File: config.mk
export PLATFORM = asap7
export DESIGN_NAME = ifetch_ctrl
export DESIGN_NICKNAME = d
export VERILOG_FILES = /design/src/rtl/ifetch_pkg.sv /design/src/rtl/ifetch_fifo.sv /design/src/rtl/ifetch_ctrl.sv
export SDC_FILE = /design/constraint.sdc
export NUM_CORES = 1
export LEC_CHECK = 0
export ABC_AREA = 0
export BUFFER_PORTS_ARGS = -buffer_cell BUFx2_ASAP7_75t_R
export CORE_ASPECT_RATIO = 1.4
export CORE_MARGIN = 1.2
export CORE_UTILIZATION = 50
export CORNER = TC
export CTS_CLUSTER_DIAMETER = 15
export DETAILED_ROUTE_END_ITERATION = 10
export PLACE_DENSITY = 0.74
export SETUP_SLACK_MARGIN = 10.0
export SKIP_CTS_REPAIR_TIMING = 1
export SYNTH_ARGS = -nofsm -noshare
export SYNTH_HDL_FRONTEND = slang
export SYNTH_SLANG_ARGS = --single-unit
File: constraint.sdc
# times in ps, capacitances in fF
create_clock -name clk -period 470 [get_ports clk]
set_input_delay 141 -clock clk [delete_from_list [all_inputs] [get_ports clk]]
set_output_delay 141 -clock clk [all_outputs]
set_load 2 [all_outputs]
File: src/rtl/ifetch_pkg.sv
// Shared types and constants for the instruction-fetch controller.
// Latency: none (declarations only).
// Backpressure: none (declarations only).
package ifetch_pkg;
    localparam int XLEN        = 32;
    localparam int DEF_DEPTH   = 4;
    localparam int DEF_MAX_OUT = 2;
    localparam logic [XLEN-1:0] NOP = 32'h0000_0013;

    typedef enum logic [1:0] {
        BOOT  = 2'd0,
        RUN   = 2'd1,
        DRAIN = 2'd2
    } fetch_state_t;

    typedef struct packed {
        logic [XLEN-1:0] dat;
        logic [XLEN-1:0] pc;
    } inst_t;
endpackage

File: src/rtl/ifetch_fifo.sv
// Synchronous FIFO with flush and occupancy count; head is read from storage flops.
// Latency: push visible at the head on the cycle after the push.
// Backpressure: push accepted when not full or when popping in the same cycle.
module ifetch_fifo #(
    parameter int WIDTH = 32,
    parameter int DEPTH = 4,
    localparam int AW = (DEPTH > 1) ? $clog2(DEPTH) : 1,
    localparam int CW = $clog2(DEPTH + 1)
) (
    input  logic             clk,
    input  logic             rst,
    input  logic             flush,
    input  logic             push,
    input  logic [WIDTH-1:0] push_dat,
    input  logic             pop,
    output logic [WIDTH-1:0] pop_dat,
    output logic [CW-1:0]    count
);
    logic [WIDTH-1:0] mem [DEPTH];
    logic [AW-1:0]    rd_ptr;
    logic [AW-1:0]    wr_ptr;
    logic             empty;
    logic             full;
    logic             do_push;
    logic             do_pop;

    function automatic logic [AW-1:0] ptr_inc(input logic [AW-1:0] p);
        return (p == AW'(DEPTH - 1)) ? '0 : p + 1'b1;
    endfunction

    assign empty   = (count == '0);
    assign full    = (count == CW'(DEPTH));
    assign do_pop  = pop && !empty;
    assign do_push = push && (!full || do_pop);
    assign pop_dat = mem[rd_ptr];

    always_ff @(posedge clk) begin
        if (rst || flush) begin
            rd_ptr <= '0;
            wr_ptr <= '0;
            count  <= '0;
        end else begin
            if (do_push) wr_ptr <= ptr_inc(wr_ptr);
            if (do_pop)  rd_ptr <= ptr_inc(rd_ptr);
            count <= count + CW'(do_push) - CW'(do_pop);
        end
    end

    // Storage is cleared on reset so the head reads as zero out of reset.
    always_ff @(posedge clk) begin
        if (rst) begin
            for (int i = 0; i < DEPTH; i++) mem[i] <= '0;
        end else if (do_push && !flush) begin
            mem[wr_ptr] <= push_dat;
        end
    end
endmodule

File: src/rtl/ifetch_ctrl.sv
// Instruction fetch: drives PC hold/redirect, issues imem requests, queues tagged responses for decode.
// Latency: grant to inst_valid is response cycle + 1 (same cycle when IFETCH_BYPASS_EN is defined).
// Backpressure: no request while queue plus outstanding would exceed DEPTH or outstanding hits MAX_OUT.
module ifetch_ctrl
    import ifetch_pkg::*;
#(
    parameter int DEPTH   = DEF_DEPTH,
    parameter int MAX_OUT = DEF_MAX_OUT
) (
    input  logic            clk,
    input  logic            rst,
    input  logic [XLEN-1:0] pc_cur,
    output logic            pc_load,
    output logic [XLEN-1:0] pc_in,
    input  logic            redirect_valid,
    input  logic [XLEN-1:0] redirect_pc,
    output logic            imem_req,
    output logic [XLEN-1:0] imem_addr,
    input  logic            imem_gnt,
    input  logic            imem_rvalid,
    input  logic [XLEN-1:0] imem_rdata,
    output logic            inst_valid,
    input  logic            inst_ready,
    output logic [XLEN-1:0] inst_data,
    output logic [XLEN-1:0] inst_pc
);
    localparam int QCW = $clog2(DEPTH + 1);
    localparam int TCW = $clog2(MAX_OUT + 1);

    fetch_state_t    state;
    fetch_state_t    state_nxt;
    logic [QCW-1:0]  q_count;
    logic [TCW-1:0]  out_count;
    logic [TCW-1:0]  out_nxt;
    logic            grant;
    logic            drop;
    logic            byp;
    logic            q_empty;
    logic            q_push;
    logic [XLEN-1:0] tag_pc;
    inst_t           q_in;
    inst_t           q_head;

    assign imem_addr = pc_cur;
    assign grant     = imem_req & imem_gnt;
    assign out_nxt   = out_count + TCW'(grant) - TCW'(imem_rvalid);
    // Anything returning during a redirect or while draining belongs to the old path.
    assign drop      = redirect_valid || (state == DRAIN);

    always_ff @(posedge clk) begin
        if (rst) state <= BOOT;
        else     state <= state_nxt;
    end

    always_comb begin
        state_nxt = state;
        if (redirect_valid) begin
            state_nxt = (out_nxt != '0) ? DRAIN : RUN;
        end else begin
            case (state)
                BOOT:    state_nxt = RUN;
                RUN:     state_nxt = RUN;
                DRAIN:   state_nxt = (out_nxt == '0) ? RUN : DRAIN;
                default: state_nxt = BOOT;
            endcase
        end
    end

    always_comb begin
        imem_req = 1'b0;
        pc_load  = 1'b0;
        pc_in    = pc_cur;
        if (!rst) begin
            imem_req = (state == RUN) && !redirect_valid
                    && (int'(q_count) + int'(out_count) < DEPTH)
                    && (int'(out_count) < MAX_OUT);
            if (redirect_valid) begin
                pc_load = 1'b1;
                pc_in   = redirect_pc;
            end else begin
                pc_load = !(imem_req && imem_gnt);
            end
        end
    end

    ifetch_fifo #(.WIDTH(XLEN), .DEPTH(MAX_OUT)) u_tag_fifo (
        .clk      (clk),
        .rst      (rst),
        .flush    (1'b0),
        .push     (grant),
        .push_dat (imem_addr),
        .pop      (imem_rvalid),
        .pop_dat  (tag_pc),
        .count    (out_count)
    );

`ifdef IFETCH_BYPASS_EN
    assign byp = q_empty && imem_rvalid && !drop && inst_ready;
`else
    assign byp = 1'b0;
`endif

    assign q_in   = '{dat: imem_rdata, pc: tag_pc};
    assign q_push = imem_rvalid && !drop && !byp;

    ifetch_fifo #(.WIDTH(2 * XLEN), .DEPTH(DEPTH)) u_inst_q (
        .clk      (clk),
        .rst      (rst),
        .flush    (redirect_valid),
        .push     (q_push),
        .push_dat (q_in),
        .pop      (inst_ready),
        .pop_dat  (q_head),
        .count    (q_count)
    );

    assign q_empty    = (q_count == '0);
    assign inst_valid = !q_empty || byp;
    assign inst_data  = byp ? imem_rdata : q_head.dat;
    assign inst_pc    = byp ? tag_pc     : q_head.pc;
endmodule

File: asap7_excerpts/config.mk
# Excerpt of asap7/config.mk
# The design's config.mk overrides what is set with ?=.
export DONT_USE_CELLS          = *x1p*_ASAP7* *xp*_ASAP7*
export DONT_USE_CELLS          += SDF* ICG*
export IO_PLACER_H             ?= M4
export IO_PLACER_V             ?= M5
export PLACE_DENSITY ?= 0.60
export MIN_ROUTING_LAYER       ?= M2
export MIN_CLK_ROUTING_LAYER   ?= M4
export MAX_ROUTING_LAYER       ?= M7
File: asap7_excerpts/tech.lef
# Excerpt of asap7/lef/asap7_tech_1x_201209.lef
LAYER M1
  TYPE ROUTING ;
  DIRECTION VERTICAL ;
  PITCH 0.036 ;
  WIDTH 0.018 ;
END M1
LAYER M2
  TYPE ROUTING ;
  DIRECTION HORIZONTAL ;
  WIDTH 0.018 ;
  PITCH 0.045 0.036 ;
END M2
LAYER M3
  TYPE ROUTING ;
  DIRECTION VERTICAL ;
  PITCH 0.036 ;
  WIDTH 0.018 ;
END M3
LAYER M4
  TYPE ROUTING ;
  DIRECTION HORIZONTAL ;
  PITCH 0.048 ;
  WIDTH 0.024 ;
END M4
LAYER M5
  TYPE ROUTING ;
  DIRECTION VERTICAL ;
  PITCH 0.048 ;
  WIDTH 0.024 ;
END M5
LAYER M6
  TYPE ROUTING ;
  DIRECTION HORIZONTAL ;
  PITCH 0.064 ;
  WIDTH 0.032 ;
END M6
LAYER M7
  TYPE ROUTING ;
  DIRECTION VERTICAL ;
  PITCH 0.064 ;
  WIDTH 0.032 ;
  TYPE ROUTING ;
  DIRECTION VERTICAL ;
END M7
# Excerpt of asap7/lef/asap7sc7p5t_28_R_1x_220121a.lef
SITE asap7sc7p5t
  CLASS CORE ;
  SIZE 0.054 BY 0.270 ;
END asap7sc7p5t
File: asap7_excerpts/setRC.tcl
# Excerpt of asap7/setRC.tcl
# Resistance in kohm and capacitance in fF, per um of wire. Final timing uses extracted values instead.
set_layer_rc -layer M2 -resistance 4.62311E-02 -capacitance 1.84542E-01
set_layer_rc -layer M3 -resistance 3.63251E-02 -capacitance 1.53955E-01
set_layer_rc -layer M4 -resistance 2.03083E-02 -capacitance 1.89434E-01
set_layer_rc -layer M5 -resistance 1.93005E-02 -capacitance 1.71593E-01
set_layer_rc -layer M6 -resistance 1.18619E-02 -capacitance 1.76146E-01
set_layer_rc -layer M7 -resistance 1.25311E-02 -capacitance 1.47030E-01
set_wire_rc -signal -resistance 3.23151E-02 -capacitance 1.73323E-01
set_wire_rc -clock -resistance 5.13971E-02 -capacitance 1.44549E-01
File: asap7_excerpts/cells.lib
/* Parts of the Liberty data used for synthesis and timing (excerpt, values as in the source).
   Cells: for some kinds of gate, the type with the most instances after synthesis. It also covers
   part of the worst setup path after synthesis. Delay tables are given for some arcs of that path,
   cut to the rows and columns near its slews and loads. The other tables are samples, cut to their
   first index points. Units and nominal conditions, the same in each file, are given once.
   Everything else is left out. */
/* asap7/lib/NLDM/asap7sc7p5t_AO_RVT_TT_nldm_211120.lib.gz */
library (asap7sc7p5t_AO_RVT_TT_nldm_211120) {
  delay_model : table_lookup;
  capacitive_load_unit (1,ff);
  leakage_power_unit : "1pW";
  time_unit : "1ps";
  voltage_unit : "1V";
  nom_temperature : 25;
  nom_voltage : 0.7;
  operating_conditions (PVT_0P7V_25C) {
    process : 1;
    temperature : 25;
    voltage : 0.7;
  }
  lu_table_template (delay_template_7x7_x1) {
    variable_1 : input_net_transition;
    variable_2 : total_output_net_capacitance;
  }
  cell (AO21x1_ASAP7_75t_R) {
    area : 0.08748;
    leakage_power () {
      value : 121.333;
    }
    pin (Y) {
      direction : output;
      function : "(A1 * A2) + (B)";
      timing () {
        related_pin : "A2";
        timing_sense : positive_unate;
        timing_type : combinational;
        cell_fall (delay_template_7x7_x1) {
          index_1 ("20, 40, 80");
          index_2 ("1.44, 2.88, 5.76");
          values ( \
            "26.3504, 31.5679, 41.2373", \
            "31.4172, 36.8163, 46.514", \
            "38.3814, 43.853, 53.7463" \
          );
        }
      }
    }
    pin (A1) {
      direction : input;
      capacitance : 0.556025;
    }
    pin (A2) {
      direction : input;
      capacitance : 0.57002;
    }
    pin (B) {
      direction : input;
      capacitance : 0.570737;
    }
  }
}
/* asap7/lib/NLDM/asap7sc7p5t_INVBUF_RVT_TT_nldm_220122.lib.gz */
library (asap7sc7p5t_INVBUF_RVT_TT_nldm_211120) {
  lu_table_template (delay_template_7x7_x1) {
    variable_1 : input_net_transition;
    variable_2 : total_output_net_capacitance;
  }
  cell (BUFx2_ASAP7_75t_R) {
    area : 0.0729;
    pin (Y) {
      direction : output;
      function : "A";
      timing () {
        related_pin : "A";
        timing_sense : positive_unate;
        timing_type : combinational;
        cell_fall (delay_template_7x7_x1) {
          index_1 ("5, 10, 20, 40, 80");
          index_2 ("2.88, 5.76");
          values ( \
            "21.5177, 26.7805", \
            "23.2247, 28.4881", \
            "26.8191, 32.0155", \
            "33.4216, 38.7057", \
            "42.5447, 48.1008" \
          );
        }
      }
    }
    pin (A) {
      direction : input;
      capacitance : 0.534279;
    }
  }
  cell (INVx1_ASAP7_75t_R) {
    area : 0.04374;
    leakage_power () {
      value : 51.1588;
    }
    pin (Y) {
      direction : output;
      function : "!A";
      timing () {
        related_pin : "A";
        timing_sense : negative_unate;
        timing_type : combinational;
        cell_rise (delay_template_7x7_x1) {
          index_1 ("10, 20");
          index_2 ("5.76, 11.52");
          values ( \
            "28.738, 51.4415", \
            "32.4575, 55.0418" \
          );
        }
      }
    }
    pin (A) {
      direction : input;
      capacitance : 0.619928;
    }
  }
}
/* asap7/lib/NLDM/asap7sc7p5t_OA_RVT_TT_nldm_211120.lib.gz */
library (asap7sc7p5t_OA_RVT_TT_nldm_211120) {
  cell (OA21x2_ASAP7_75t_R) {
    area : 0.10206;
    leakage_power () {
      value : 177.822;
    }
    pin (Y) {
      direction : output;
      function : "(A1 * B) + (A2 * B)";
    }
    pin (A1) {
      direction : input;
      capacitance : 0.554684;
    }
    pin (A2) {
      direction : input;
      capacitance : 0.584891;
    }
    pin (B) {
      direction : input;
      capacitance : 0.572654;
    }
  }
}
/* asap7/lib/NLDM/asap7sc7p5t_SEQ_RVT_TT_nldm_220123.lib */
library (asap7sc7p5t_SEQ_RVT_TT_nldm_220123) {
  power_lut_template (passive_power_template_7x1) {
    variable_1 : input_transition_time;
  }
  cell (DFFHQNx1_ASAP7_75t_R) {
    area : 0.2916;
    leakage_power () {
      value : 229.737;
    }
    pin (QN) {
      direction : output;
      function : "IQN";
    }
    pin (CLK) {
      direction : input;
      capacitance : 0.474736;
      internal_power () {
        when : "(!D * !QN)";
        fall_power (passive_power_template_7x1) {
          index_1 ("5, 10, 20");
          values ( \
            "0.573837, 0.570405, 0.564506" \
          );
        }
      }
    }
    pin (D) {
      direction : input;
      capacitance : 0.558822;
    }
    ff (IQN,IQNN) {
      clocked_on : "CLK";
      next_state : "!D";
    }
  }
}
/* asap7/lib/NLDM/asap7sc7p5t_SIMPLE_RVT_TT_nldm_211120.lib.gz */
library (asap7sc7p5t_SIMPLE_RVT_TT_nldm_211120) {
  lu_table_template (delay_template_7x7_x1) {
    variable_1 : input_net_transition;
    variable_2 : total_output_net_capacitance;
  }
  cell (NAND2x1_ASAP7_75t_R) {
    area : 0.08748;
    pin (Y) {
      direction : output;
      function : "(!A) + (!B)";
      timing () {
        related_pin : "B";
        timing_sense : negative_unate;
        timing_type : combinational;
        cell_fall (delay_template_7x7_x1) {
          index_1 ("40, 80, 160");
          index_2 ("1.44, 2.88, 5.76");
          values ( \
            "16.8992, 23.1671, 32.7547", \
            "21.3879, 30.0204, 43.0511", \
            "26.6206, 38.4652, 56.308" \
          );
        }
      }
    }
    pin (A) {
      direction : input;
      capacitance : 0.990183;
    }
    pin (B) {
      direction : input;
      capacitance : 0.990331;
    }
  }
}
After elaboration in Yosys (flattened, before gate mapping)

Memories as Yosys holds them, arrays and structs flattened. A register that Yosys moved wholly into a read port is not among the register bits.
Index checks and enable logic that the tools add are counted.

Bits in registers: 13
Memory bits (writable): 320
Input bits: 102
Output and inout port bits: 131
Logic and storage cells: 89
Memories kept: 2

Add/subtract/negate cells: 11
Order comparisons: 2
Equal/unequal tests: 6
Multiplexer cells: 31
Bitwise gates (word level): 1
Reductions and logical operators: 29

Memory list:

| name           | words | width | rd ports | clocked after memory_dff | write ports | RTL line          | source |
|---|---|---|---|---|---|---|---|
| u_inst_q.mem   | 4     | 64    | 1        | 1                        | 4           | ifetch_fifo.sv:19 | `logic [WIDTH-1:0] mem [DEPTH];` |
| u_tag_fifo.mem | 2     | 32    | 1        | 1                        | 2           | ifetch_fifo.sv:19 |  |

Operators by type and width:

| operator              | count |
|---|---|
| $mux W32              | 3 |
| $mux W64              | 1 |
| $reduce_or A64 Y1     | 1 |
| $reduce_or A32 Y1     | 1 |
| $mux W1               | 18 |
| $mux W2               | 8 |
| $logic_and A1 B1 Y1   | 10 |
| $eq A2 B2 Y1 const B  | 4 |
| $logic_not A1 Y1      | 7 |
| $logic_not A2 Y1      | 3 |
| $add A2 B1 Y2         | 2 |
| $add A2 B1 Y2 const B | 2 |
| $add A3 B2 Y4         | 1 |
| $logic_or A1 B1 Y1    | 4 |
| $lt A4 B3 Y1 const B  | 1 |
| $pmux W2 S2           | 1 |
| $sub A2 B1 Y2         | 2 |
| $add A3 B1 Y3         | 1 |
| $eq A3 B3 Y1 const B  | 1 |
| $logic_not A3 Y1      | 1 |
| $sub A3 B1 Y3         | 1 |
| $add A1 B1 Y1 const B | 2 |
| $eq A2 B1 Y1 const B  | 1 |
| $lt A2 B2 Y1 const B  | 1 |
| other kinds (3)       | 3 |

Depth between registers and ports, before layout

Depth in word-level cells: 12
Gate-level depth with buffers: 9
Gate-level depth less buffers: 5

Cells and area by module

Synthesis repeated with hierarchy kept, for this count alone.

Cells, all modules: 2138
Area total of the unflattened synthesis: 255.267 um^2

Modules (own cells, without submodules):

| module                    | times used | cells each | area each (um^2) | sequential area each (um^2) |
|---|---|---|---|---|
| ifetch_fifo at u_inst_q   | 1          | 1618       | 193.447          | 77.274 |
| ifetch_fifo at u_tag_fifo | 1          | 384        | 50.039           | 20.120 |
| ifetch_ctrl               | 1          | 136        | 11.781           | 0.583 |

Least setup slack after synthesis

No wires, ideal clock.

Path type: input to output
Start: input rst
End: output pc_in[10]
Arrival time: 283.0 ps
Data required time: 329.0 ps
Slack: 46.0 ps
Cell stages on the path: 5
Buffers on the path: 2
Cells stage by stage: BUFx2 -> INVx1 -> NAND2x1 -> BUFx2 -> AO21x1

Longest elaborated chain between the ends: 1

Ends and longest elaborated chain:

| element     | RTL line          | source |
|---|---|---|
| from (decl) | ifetch_ctrl.sv:11 | `input logic rst,` |
| $mux W32    | ifetch_ctrl.sv:73 | `if (!rst) begin` |
| to (decl)   | ifetch_ctrl.sv:14 | `output logic [XLEN-1:0] pc_in,` |

No other way between the ends.

Cells and area after synthesis, for the excerpt's cell types

Instances and area:

| cell type                     | count | total area (um^2) |
|---|---|---|
| DFFHQNx1                      | 336   | 97.978 |
| OA21x2                        | 292   | 29.802 |
| INVx1                         | 172   | 7.523 |
| AO21x1                        | 164   | 14.347 |
| BUFx2                         | 141   | 10.279 |
| NAND2x1                       | 101   | 8.835 |
| types not in the excerpt (24) | 605   | 70.451 |
| all cells                     | 1811  | 239.214 |

Slew, load and delay along the worst setup path after synthesis

No wires, ideal clock.

Path type: input to output
Arrival at the input port: 141.0 ps

Arc by arc:

| cell type | timing arc | edge in and out | slew at the input (ps) | load (fF) | cell delay (ps) |
|---|---|---|---|---|---|
| BUFx2     | A->Y       | fall->fall      | 0.0                    | 3.57      | 21.1 |
| INVx1     | A->Y       | fall->rise      | 16.6                   | 5.85      | 31.5 |
| NAND2x1   | B->Y       | rise->fall      | 53.6                   | 2.74      | 24.8 |
| BUFx2     | A->Y       | fall->fall      | 29.9                   | 5.70      | 35.2 |
| AO21x1    | A2->Y      | fall->fall      | 23.8                   | 2.00      | 29.3 |

Arrival time: 283.0 ps
Data required time: 329.0 ps
Slack: 46.0 ps

==> results.yml <==
routing:
  postRouteAntennaNets: 0
  first_iter_violations: 282
  routed_wl_um: 4720
  m2_length_um: 1790
  via_per_inst: 7.51
  drcViolationCount: 0
  routedWlPerCell_um: 2.22
  vias: 15900
  wl_m3_um: 2410
  drtPass1Iterations: 4
  route.m4.wl_um: 432
critical_path:
  crit_chain: "BUFx12f, BUFx16f, OA211x2, AO21x1, BUFx3"
  rrSetupSlack_ps: 84
  endpoint: "inst_data[1]"
  crit_type: "register to primary output"
  worst-path-max-fanout: 26
  path_depth: 5
  end_kind: "primary output"
  cp_slowest_cell: "DFFHQNx3"
  critPathRequiredTime_ps: 329
  startpoint_type: "register"
  crit_arrival_ps: 331
  rr_endpoint: "u_tag_fifo.mem[1][24]"
  path_buf_inv: 3
  r2r_start: "u_inst_q.count[0]"
  cpPeakStageDelay_ps: 77
  reg2reg_depth: 6
  cp_top_family: "buffers and inverters"
die:
  core-area_sq_um: 472
  die_area_sq_um: 591
  die_w_um: 20.9
  num_io_pins: 233
  die_h_um: 28.3
  initial_core_util: 0.506
  rows: 95
layout:
  most-common-layout-cells: "332 x DFFHQNx1, 292 x OA21x2, 228 x OAI21x1"
  area_delta_synth_final_pct: 8.20
  postLayoutCellArea_sq_um: 259
  nFillCells: 2443
  fin_nets: 2023
  layout-drive-gt1-share: 0.368
  layout_commonest_cell: "DFFHQNx1"
  diodes: 0
  fin_cells: 2122
timing:
  max_clock_freq_mhz: 2120
  rsz0062_at_grt: "yes"
  worst_pin_slew_ps: 225
  setup_viol: 5
  finalHoldViolCount: 0
  min_period_ps: 472
  post-route-period-util: 1.00
  worst_slack_ps: -1.97
  fin_skew_ps: 9.66
  slew_violations: 0
  slew_headroom: 0.296
grt:
  overflow: 0
  grt_pass1_vias: 14600
  grt_pass1_wl_um: 7370
  grt_max_degree: 140
  grt.total_usage: 0.0930
logic_synthesis:
  synth_ff_type: "DFFHQNx1"
  netlist_area_sq_um: 239
  yosys_warnings: 1
  ys_seq_area_frac: 0.410
  postSynthAreaPerCell_sq_um: 0.132
  yosys.cell_types.count: 30
  syn_nets: 1913
  async_flop_share: 0
  ys_ff_latch: 336
  netlist_instances: 1811
status:
  violations: "negative setup slack"
  status: "finished, violations left"
clock_tree:
  cts_root_buffer: "BUFx8"
  worstSkewPairLatency_ps: 89
  cts_buffer_depth: 3
  htree_levels: 1
  numClockSinks: 336
  clk_pin_slew_worst_paths_ps: 17
  cts_tree: "done"
  numCtsBuffers: 18
place:
  placedCellCount: 2081
  port_buffers: 232
  gp_congestion: 0.556
  placed_area_sq_um: 248
  place_hpwl_um: 3170
  preCtsSetupSlack_ps: 30.4
worst_hold_path:
  hold_class: "register to register"
power:
  p_leak_nw: 268
  p_per_area_mw_per_mm2: 6570
  peakVddDrop_uv: 2670
run:
  drv_cap: 0
==> cell type report <==
class	instances	area, sq um	area share
repair buffers	295	27.0	0.104
inverters	174	7.73	0.0299
clock inverters	4	0.321	0.00124
multi-input cells	1096	114	0.439
well taps	190	5.54	0.0214
clock buffers	27	6.50	0.0251
flip-flops and latches	336	98.1	0.379
==> cells by family after synthesis <==
kind of cell | synth area share
buf+inv | 0.116
flops | 0.410
xor+xnor | 0.00268
compound gates | 0.380
simple gates | 0.0920
==> cells in the mapped netlist (16+ instances only) <==
library cell  number  area share
DFFHQNx1         336        0.41
OA21x2           292        0.12
OAI21x1          228        0.11
INVx1            172       0.031
AO21x1           164       0.060
BUFx2            141       0.043
NAND2x1          101       0.037
NOR2x1            69       0.025
OA211x2           66       0.032
AO22x1            64       0.035
AND3x1            45       0.016
AO32x1            33       0.016
BUFx12f           16       0.018
==> through the flow <==
stage | hold WS (ps) | power [mW] | setup TNS (ps) | util
after floorplan | 64.3 | 1.10 | 0 | -
after global placement | 63.5 | 1.15 | 0 | 0.526
after detailed placement | 63.9 | 1.15 | 0 | 0.526
after CTS | 66.1 | 1.71 | -1341 | 0.540
after global routing | 67.5 | 1.74 | -79.3 | 0.548
final | 66.1 | 1.70 | -5.07 | 0.548
==> metal layers <==
layer | part of all wire | up-vias | track usage
M7 | 0 | - | 0
M6 | 0.00064 | 0 | 0
M5 | 0.018 | 2 | 0.0135
M4 | 0.092 | 79 | 0.0260
M3 | 0.51 | 710 | 0.202
M2 | 0.38 | 8737 | 0.208
M1 | - | 6407 | -
==> worst register-to-register path, delay by kind of cell (launching register included) <==
kind | cells | stage delay, ps
flip-flops | 1 | 83
AO/OA/AOI/OAI | 1 | 48
buffers and inverters | 1 | 42
AND/OR/NAND/NOR | 4 | 195
==> report_power, final <==
part | leakage, nW | internal (mW) | switching (mW)
combinational | 183 | 0.109 | 0.115
sequential | 74.3 | 0.881 | 0.0192
clock | 10.2 | 0.288 | 0.286
==> worst min path at each step <==
| stage | from | end | depth (start not counted) |
|---|---|---|---|
| 2_1_floorplan | u_inst_q.mem[3][32] | u_inst_q.mem[3][32] | 2 |
| 3_5_place_dp | u_inst_q.rd_ptr[0] | register | 2 |
| 3_3_place_gp | u_inst_q.rd_ptr[0] | register | 2 |
| 5_1_grt | u_inst_q.mem[3][16] | u_inst_q.mem[3][16] | 2 |
| 4_1_cts | u_inst_q.mem[3][21] | u_inst_q.mem[3][21] | 2 |
| 6_report | u_inst_q.mem[3][34] | u_inst_q.mem[3][34] | 2 |
==> sequential cells by signal, indices dropped and copies added (netlist names), named ones only <==
name	flops
u_inst_q.wr_ptr	2
u_tag_fifo.mem	64
state	2
u_inst_q.mem	256
u_tag_fifo.count	2
u_tag_fifo.rd_ptr	1
u_inst_q.rd_ptr	2
u_tag_fifo.wr_ptr	1
u_inst_q.count	3
No activity file was read; power rests on OpenSTA's default activity.
